--- src/rtl/trace_accumulator_pkg.sv ---
// Shared state encoding and width helpers for the trace accumulator.
// Widths are derived here so the top and the RMW pipe always agree.
package trace_accumulator_pkg;

  typedef enum logic [2:0] {
    ST_IDLE,
    ST_FIRST,
    ST_ACCUM,
    ST_DRAIN,
    ST_DONE
  } acq_state_t;

  function automatic int clog2_f(input int value);
    int result;
    result = 0;
    for (int i = 0; i < 31; i++) begin
      if ((1 << i) < value) result = i + 1;
    end
    return result;
  endfunction

  // Accumulator must hold AVG_N full-scale samples without wrapping.
  function automatic int acc_w_f(input int data_w, input int avg_n);
    return data_w + clog2_f(avg_n);
  endfunction

  function automatic int addr_w_f(input int rec_len);
    return clog2_f(rec_len);
  endfunction

endpackage

--- src/rtl/trace_accumulator_rmw_pipe.sv ---
// Three-cycle read-add-write path into the external trace RAM, plus the
// sticky overrun flag for strobes that arrive while a pass is in flight.
module rmw_pipe #(
  parameter int DATA_W = 8,
  parameter int ACC_W  = 10,
  parameter int ADDR_W = 4
) (
  input  logic              sys_clk,
  input  logic              sys_rst_n,
  input  logic              flush,
  input  logic              clr_err,
  input  logic              sample_valid,
  input  logic [DATA_W-1:0] sample_data,
  input  logic [ADDR_W-1:0] sample_addr,
  input  logic [ACC_W-1:0]  ram_rd_data,
  output logic              accept,
  output logic              inflight,
  output logic              wr_en,
  output logic [ADDR_W-1:0] wr_addr,
  output logic [ACC_W-1:0]  wr_data,
  output logic              err_overrun
);

  logic              s1_valid;
  logic              s2_valid;
  logic [DATA_W-1:0] s1_data;
  logic [DATA_W-1:0] s2_data;
  logic [ADDR_W-1:0] s1_addr;
  logic [ADDR_W-1:0] s2_addr;
  logic [ACC_W-1:0]  s2_rd;

  assign inflight = s1_valid | s2_valid;
  assign accept   = sample_valid & ~inflight;

  // Stage 1 waits on the RAM read; stage 2 holds the read word for the write.
  always_ff @(posedge sys_clk or negedge sys_rst_n) begin
    if (!sys_rst_n) begin
      s1_valid <= 1'b0;
      s2_valid <= 1'b0;
      s1_data  <= '0;
      s2_data  <= '0;
      s1_addr  <= '0;
      s2_addr  <= '0;
      s2_rd    <= '0;
    end else if (flush) begin
      s1_valid <= 1'b0;
      s2_valid <= 1'b0;
    end else begin
      s1_valid <= accept;
      s2_valid <= s1_valid;
      if (accept) begin
        s1_data <= sample_data;
        s1_addr <= sample_addr;
      end
      if (s1_valid) begin
        s2_data <= s1_data;
        s2_addr <= s1_addr;
        s2_rd   <= ram_rd_data;
      end
    end
  end

  always_ff @(posedge sys_clk or negedge sys_rst_n) begin
    if (!sys_rst_n) begin
      err_overrun <= 1'b0;
    end else if (clr_err) begin
      err_overrun <= 1'b0;
    end else if (sample_valid && inflight) begin
      err_overrun <= 1'b1;
    end
  end

  assign wr_en   = s2_valid & ~flush;
  assign wr_addr = s2_addr;
  assign wr_data = s2_rd + ACC_W'(s2_data);

endmodule

--- src/rtl/trace_accumulator.sv ---
// Averaging trace accumulator: sums AVG_N records of REC_LEN samples in an
// external RAM, then streams the per-index sums (or means) out.
module trace_accumulator
  import trace_accumulator_pkg::*;
#(
  parameter  int DATA_W  = 8,
  parameter  int REC_LEN = 10,
  parameter  int AVG_N   = 4,
  localparam int ACC_W   = acc_w_f(DATA_W, AVG_N),
  localparam int ADDR_W  = addr_w_f(REC_LEN)
) (
  input  logic              sys_clk,
  input  logic              sys_rst_n,
  input  logic              start,
  input  logic              abort,
  input  logic              mean_mode,
  input  logic [DATA_W-1:0] in_data,
  input  logic              in_valid,
  output logic [ADDR_W-1:0] ram_addr,
  output logic              ram_wr_en,
  output logic [ACC_W-1:0]  ram_wr_data,
  input  logic [ACC_W-1:0]  ram_rd_data,
  output logic [ACC_W-1:0]  out_data,
  output logic              out_valid,
  input  logic              out_ready,
  output logic              busy,
  output logic              done,
  output logic              err_overrun
);

  localparam int SHIFT = clog2_f(AVG_N);
  localparam int CNT_W = clog2_f(AVG_N);

  acq_state_t        state;
  acq_state_t        next_state;
  logic [ADDR_W-1:0] idx;
  logic [CNT_W-1:0]  rec_cnt;
  logic              mean_r;
  logic              rd_pend;
  logic              out_valid_r;
  logic [ACC_W-1:0]  out_data_r;

  logic              idx_last;
  logic              rec_last;
  logic              first_wr;
  logic              rmw_valid;
  logic              rmw_accept;
  logic              rmw_inflight;
  logic              rmw_wr_en;
  logic [ADDR_W-1:0] rmw_wr_addr;
  logic [ACC_W-1:0]  rmw_wr_data;
  logic              start_go;
  logic              drain_issue;
  logic              handshake;

  assign idx_last    = (idx == ADDR_W'(REC_LEN - 1));
  assign rec_last    = (rec_cnt == CNT_W'(AVG_N - 1));
  assign first_wr    = (state == ST_FIRST) && in_valid && !abort;
  assign rmw_valid   = (state == ST_ACCUM) && in_valid && !abort;
  assign start_go    = (state == ST_IDLE) && start && !abort;
  assign handshake   = out_valid_r && out_ready;
  assign drain_issue = (state == ST_DRAIN) && !rmw_inflight && !rd_pend && !out_valid_r;

  rmw_pipe #(
    .DATA_W (DATA_W),
    .ACC_W  (ACC_W),
    .ADDR_W (ADDR_W)
  ) u_rmw (
    .sys_clk      (sys_clk),
    .sys_rst_n    (sys_rst_n),
    .flush        (abort),
    .clr_err      (start_go),
    .sample_valid (rmw_valid),
    .sample_data  (in_data),
    .sample_addr  (idx),
    .ram_rd_data  (ram_rd_data),
    .accept       (rmw_accept),
    .inflight     (rmw_inflight),
    .wr_en        (rmw_wr_en),
    .wr_addr      (rmw_wr_addr),
    .wr_data      (rmw_wr_data),
    .err_overrun  (err_overrun)
  );

  always_ff @(posedge sys_clk or negedge sys_rst_n) begin
    if (!sys_rst_n) state <= ST_IDLE;
    else            state <= next_state;
  end

  always_comb begin
    next_state = state;
    if (abort) begin
      next_state = ST_IDLE;
    end else begin
      case (state)
        ST_IDLE:  if (start) next_state = ST_FIRST;
        ST_FIRST: if (in_valid && idx_last) next_state = ST_ACCUM;
        ST_ACCUM: if (rmw_accept && idx_last && rec_last) next_state = ST_DRAIN;
        ST_DRAIN: if (handshake && idx_last) next_state = ST_DONE;
        ST_DONE:  next_state = ST_IDLE;
        default:  next_state = ST_IDLE;
      endcase
    end
  end

  // Drain reads wait for the last RMW write to retire, since the RAM has one port.
  always_ff @(posedge sys_clk or negedge sys_rst_n) begin
    if (!sys_rst_n) begin
      idx         <= '0;
      rec_cnt     <= '0;
      mean_r      <= 1'b0;
      rd_pend     <= 1'b0;
      out_valid_r <= 1'b0;
      out_data_r  <= '0;
    end else if (abort) begin
      idx         <= '0;
      rec_cnt     <= '0;
      rd_pend     <= 1'b0;
      out_valid_r <= 1'b0;
    end else begin
      case (state)
        ST_IDLE: begin
          if (start) begin
            idx     <= '0;
            rec_cnt <= '0;
            mean_r  <= mean_mode;
          end
        end
        ST_FIRST, ST_ACCUM: begin
          if ((state == ST_FIRST) ? in_valid : rmw_accept) begin
            idx <= idx_last ? '0 : idx + ADDR_W'(1);
            if (idx_last) rec_cnt <= rec_cnt + CNT_W'(1);
          end
        end
        ST_DRAIN: begin
          rd_pend <= drain_issue;
          if (rd_pend) begin
            out_data_r  <= mean_r ? (ram_rd_data >> SHIFT) : ram_rd_data;
            out_valid_r <= 1'b1;
          end else if (handshake) begin
            out_valid_r <= 1'b0;
            idx         <= idx_last ? '0 : idx + ADDR_W'(1);
          end
        end
        default: ;
      endcase
    end
  end

  assign ram_wr_en   = first_wr | rmw_wr_en;
  assign ram_addr    = rmw_wr_en ? rmw_wr_addr : idx;
  assign ram_wr_data = rmw_wr_en ? rmw_wr_data : (first_wr ? ACC_W'(in_data) : '0);
  assign out_data    = out_data_r;
  assign out_valid   = out_valid_r;
  assign busy        = (state != ST_IDLE);
  assign done        = (state == ST_DONE);

endmodule

--- config.mk ---
export PLATFORM = asap7
export DESIGN_NAME = trace_accumulator
export DESIGN_NICKNAME = d
export VERILOG_FILES = /design/src/rtl/trace_accumulator_pkg.sv /design/src/rtl/trace_accumulator_rmw_pipe.sv /design/src/rtl/trace_accumulator.sv
export SDC_FILE = /design/constraint.sdc
export NUM_CORES = 1
export LEC_CHECK = 0
export ABC_AREA = 1
export CAP_MARGIN = 20
export CORE_ASPECT_RATIO = 0.7
export CORE_MARGIN = 2
export CORE_UTILIZATION = 45
export CORNER = BC
export CTS_BUF_LIST = BUFx4_ASAP7_75t_R BUFx8_ASAP7_75t_R
export DETAILED_ROUTE_END_ITERATION = 6
export DONT_BUFFER_PORTS = 1
export GPL_ROUTABILITY_DRIVEN = 0
export HOLD_SLACK_MARGIN = 3.0
export PLACE_DENSITY = 0.71
export SETUP_SLACK_MARGIN = 20.0
export SLEW_MARGIN = 20
export SYNTH_ARGS = -nofsm -noshare
export SYNTH_HDL_FRONTEND = slang
export SYNTH_SLANG_ARGS = --single-unit
--- constraint.sdc ---
# times in ps, capacitances in fF
create_clock -name sys_clk -period 600 [get_ports sys_clk]
set_clock_uncertainty 20 [all_clocks]
set_input_delay 120 -clock sys_clk [delete_from_list [all_inputs] [get_ports sys_clk]]
set_output_delay 120 -clock sys_clk [all_outputs]
set_load 5 [all_outputs]
Yosys cells after proc, flatten, opt, wreduce, memory -nomap -nowiden
Cells that the tools add are included.
{ "totals": {"ff_bits": 59, "inputBits": 25, "out_inout_bits": 29, "wordCells": 106} }
{ "op_classes": {"add_sub_neg": 3, "n_eq_ne": 14, "muxes": 33, "bitwise_logic": 6, "n_reduce_logical": 35} }
{ "op_table": {"columns": ["cell", "count"], "rows": [
  ["two-way mux 4 bit", 7],
  ["two-way mux 10 bit", 2],
  ["logical AND 1 bit", 15],
  ["two-way mux 3 bit", 5],
  ["!= test 3 bit (second input constant)", 5],
  ["one-hot mux 3 bit (4 select lines)", 1],
  ["one-hot mux 4 bit (3 select lines)", 1],
  ["two-way mux 1 bit", 11],
  ["adder 10 x 8 -> 10 bit", 1],
  ["!= test 3 x 2 -> 1 bit (second input constant)", 3],
  ["nonzero test 3 bit", 3],
  ["two-way mux 2 bit", 4],
  ["two-way mux 8 bit", 1],
  ["AND reduction 4 bit", 2],
  ["equality test 3 x 2 -> 1 bit (second input constant)", 2],
  ["AND reduction 2 bit", 3],
  ["AND reduction 3 bit", 2],
  ["AND reduction 5 bit", 1],
  ["adder 4 x 1 -> 4 bit (second input constant)", 1],
  ["equality test 4 bit (second input constant)", 1],
  ["logical NOT 1 bit", 4],
  ["one-hot mux 2 bit (2 select lines)", 1],
  ["nonzero test 2 bit", 2],
  ["nonzero test 4 bit", 1],
  ["other kinds (9)", 12]
]} }

Logic depth before layout (Yosys ltp)
{ "depth": {"depth_word": 9, "mapped_depth": 10, "depth_no_buf": 9} }

By module
Synthesis repeated with hierarchy kept, for this count alone.
{ "unflattened": {"cells_unflattened": 452, "area_unflattened_um2": 58.859} }
{ "modules_own_cells": {"columns": ["mod", "instances", "cells_each", "area_each_um2", "seq_area_each_um2"], "rows": [
  ["rmw_pipe", 1, 222, 31.114, 14.026],
  ["trace_accumulator", 1, 230, 27.746, 8.340]
]} }

Least setup slack after synthesis
Ideal clock, no wire load.
{ "synth_timing": {"kind": "input-to-output", "from": "input abort", "to": "output ram_wr_data[8]", "arrival_time_ps": 265.8, "t_required_ps": 460.0, "path_slack_ps": 194.2, "cell_stages": 6, "path_buffers": 2, "cell_sequence": "BUFx5 -> NOR2x1 -> INVx1 -> BUFx2 -> AO21x1 -> NOR2x1"} }
{ "synth_between": {"elab_chain_cells": 3} }
{ "synth_lines": {"columns": ["element", "line_no", "source"], "rows": [
  ["start: declaration", "trace_accumulator.sv:15", "input logic abort,"],
  ["inverter 1 bit (no line)", null, null],
  ["bitwise AND 1 bit", "trace_accumulator_rmw_pipe.sv:73", "assign wr_en = s2_valid & ~flush;"],
  ["two-way mux 10 bit", "trace_accumulator.sv:152", "assign ram_wr_data = rmw_wr_en ? rmw_wr_data : (first_wr ? ACC_W'(in_data) : '0);"],
  ["end: declaration", "trace_accumulator.sv:21", "output logic [ACC_W-1:0] ram_wr_data,"]
]} }
No other way between the ends.

Worst setup path after layout
{ "layout_timing": {"from": "input abort", "to": "output ram_wr_data[2]"} }
{ "layout_between": {"elab_chain_cells": 4, "elab_cells_between_ends": 6, "cone_classes": "mux: 2; bitwise: 2; reduce/logical: 2"} }
{ "layout_lines": {"columns": ["element", "line_no", "source"], "rows": [
  ["logical NOT 1 bit", "trace_accumulator.sv:58", "assign first_wr = (state == ST_FIRST) && in_valid && !abort;"],
  ["logical AND 1 bit", "trace_accumulator.sv:58", null],
  ["two-way mux 8 bit", "trace_accumulator.sv:152", null],
  ["two-way mux 10 bit *", "trace_accumulator.sv:152", null]
]} }
Mark *: on every way between the ends. The rest lies on a longest branch, timed or not.

==> metrics.yaml <==
ys_ff_latch: 59
hpwl_um: 855
synth_common_cells: "INVx1 (75), NOR2x1 (75), AO21x1 (68)"
port_buffers: 0
path_buf_inv: 1
clk_latency_ps: 45
final_core_util: 0.511
tns_ps: 0
pwr-share-comb: 0.532
outcome: "completed"
worstRegToRegCells: 8
diodes: 0
m4_length_um: 132
p_per_area_nw_per_um2: 14700
vias: 3657
seq_area_frac_synth: 0.410
whs_ps: 25.5
r2r-end: "idx[3]"
reg2reg_setup_slack_ps: 312
timing_worst_setup_path_type: "in -> out"
cp_top_family: "simple AND/OR/NAND/NOR gates"
fin_area_um2: 59.4
start_util: 0.469
critPathMaxFanout: 16
yosys_warnings: 1
die_w_um: 17.2
placedInstanceArea_um2: 58.1
drt_wl_total_mm: 1.11
drt_iter0_drc: 69
nNetsFinal: 512
cts_tree: "done"
synth_top_area_share: 0.410
hold_viol: 0
cts_sinks: 59
wl_per_cell_um: 2.00
grt_overflow_total: 0
power_mw: 0.877
post_cts_resized: 0
wl_m3_um: 462
crit_cells: 4
cp.arrival_ps: 290
grt_start_max_net_pins: 60
grt_pass1_vias: 3354
cts_setup_buffers: 0
ir_drop_mv: 3.11
critPathMaxStageDelay_ps: 59
netlist_instances: 430
synth_cell_type_count: 31
cp-start-kind: "primary input"
firstDrtPassIters: 3
syn_area_um2: 54.6
fin_crit_sh: 0.716
holdBufCountCts: 0
crit_chain: "NOR2x1, INVx1, AND2x2, AO32x1"
postSynth.asyncResetShare: 1.00
drive_gt1_frac: 0.119
max_freq_mhz: 2330
crit_start: "abort"
num_io_pins: 54
synth_top_area_cell: "DFFASRHQNx1"
route.detailed.drc: 0
ys.flop_type: "DFFASRHQNx1"
cp-endpoint: "ram_wr_data[2]"
hold_class: "reg -> reg"
vias_per_cell: 6.59
synth_area_leaders: "DFFASRHQNx1 (41%), NOR2x1 (12%), AO21x1 (11%)"
std_cell_rows: 33
p_sw_frac: 0.457
slew_headroom: 0.563
slowest_stage: "INVx1"
grtUsageTotal: 0.0598
seqPwrFrac: 0.353
drt-m2-wl_um: 464
syn_area_per_cell_um2: 0.127
die_h_um: 13.2
syn_to_final_growth_pct: 8.89
rsz0062_at_grt: "false"
p_int_mw: 0.476
core_region_area_um2: 116
finalCriticalPeriod_ps: 430
max_cap_violations: 0
grt_pass1_wl_mm: 1.75
power_switching_mw: 0.400
setup_viol: 0
cts_buffer_depth: 2
dieArea_um2: 227
critPathRequiredTime_ps: 460
leakagePower_nw: 28.2
clockPowerShare: 0.115
worstMarginPinSlew_ps: 140
cts_buffers: 9
cts.reportedPaths.clkPinSlew_ps: 14
root_buffer: "BUFx4"
end_kind: "primary output"
cts.htree.levels: 3
ant_nets: 0
r2r-start: "state[2]"
final_max_slew_viol_count: 0
cells in the final DEF, fill, tap and decap left out, types with 2 or more instances in the layout:
master	n
INVx2	2
AND2x2	12
AO32x1	2
TIEHIx1	59
BUFx4	10
OAI21x1	23
AO21x1	68
XOR2x2	8
NAND2x2	2
XNOR2x2	2
NAND2x1	35
DFFASRHQNx1	59
OA21x2	11
AND3x1	11
INVx3	3
AOI21x1	16
NOR3x1	3
NOR2x1	75
INVx1	75
kinds of logic (layout without fill, tap and decap cells):
| kind of cell | after synthesis | in the layout | synth area share |
|---|---|---|---|
| AO/OA/AOI/OAI | 123 | 123 | 0.226 |
| other | 1 | 59 | 0.000801 |
| adder cells (fa/ha/maj) | 1 | 1 | 0.00374 |
| XOR/XNOR | 10 | 10 | 0.0294 |
| buffers and inverters | 92 | 93 | 0.0841 |
| flip-flops | 59 | 59 | 0.410 |
| AND/OR/NAND/NOR | 144 | 144 | 0.246 |
tightest hold or removal path, stage by stage, from the launching register on:
cell and delay, ps:
DFFASRHQNx1 38, INVx1 7, AO21x1 15
worst min path at each step:
stage | to | from | depth (start not counted) | slack, ps
after detailed placement | u_rmw.s2_data[2] | u_rmw.s1_data[2] | 2 | 27
after global placement | u_rmw.s2_data[2] | u_rmw.s1_data[2] | 2 | 26
final | u_rmw.s2_data[0] | u_rmw.s1_data[0] | 2 | 26
after floorplan | u_rmw.s2_data[1] | u_rmw.s1_data[1] | 2 | 26
after global routing | u_rmw.s2_data[2] | u_rmw.s1_data[2] | 2 | 27
after CTS | u_rmw.s2_data[0] | u_rmw.s1_data[0] | 2 | 26
registers in the layout, summed over array words and instances, names as in the netlist:
signal	flops
idx	4
mean_r	1
out_data	10
out_valid	1
rd_pend	1
rec_cnt	2
state	3
u_rmw.err_overrun	1
u_rmw.s1_addr	4
u_rmw.s1_data	8
u_rmw.s1_valid	1
u_rmw.s2_data	8
u_rmw.s2_rd	10
u_rmw.s2_valid	1
u_rmw.wr_addr	4
cell type report:
| cell class | instances | area [um^2] |
|---|---|---|
| clock buffer | 11 | 1.20 |
| tap | 66 | 1.92 |
| tie | 59 | 2.58 |
| sequential | 59 | 22.4 |
| multi-input combinational | 278 | 27.6 |
| fill | 627 | 57.0 |
| timing repair buffer | 1 | 0.0875 |
| clock inverter | 3 | 0.190 |
| inverter | 78 | 3.51 |
power by group through the flow:
stage / registers, mW / logic [mW] / clock network (mW)
global route: 0.314 / 0.489 / 0.107
global placement: 0.311 / 0.460 / 0
CTS: 0.309 / 0.468 / 0.103
floorplan: 0.292 / 0.448 / 0
detailed placement: 0.312 / 0.466 / 0
finish: 0.309 / 0.467 / 0.101
routing by layer:
metal / global-route usage / vias up / part of all wire
M5: 0.0197 / 0 / 0.044
M1: - / 1398 / -
M3: 0.102 / 223 / 0.42
M2: 0.141 / 1995 / 0.42
M7: 0 / - / 0
M6: 0 / 0 / 0
M4: 0.0341 / 41 / 0.12
through the flow:
stage	std cells	worst slack (ps)
2_1_floorplan	488	194
3_3_place_gp	541	177
3_5_place_dp	541	173
4_1_cts	555	173
5_1_grt	555	166
6_report	555	170
(Power assumes the default switching activity.)
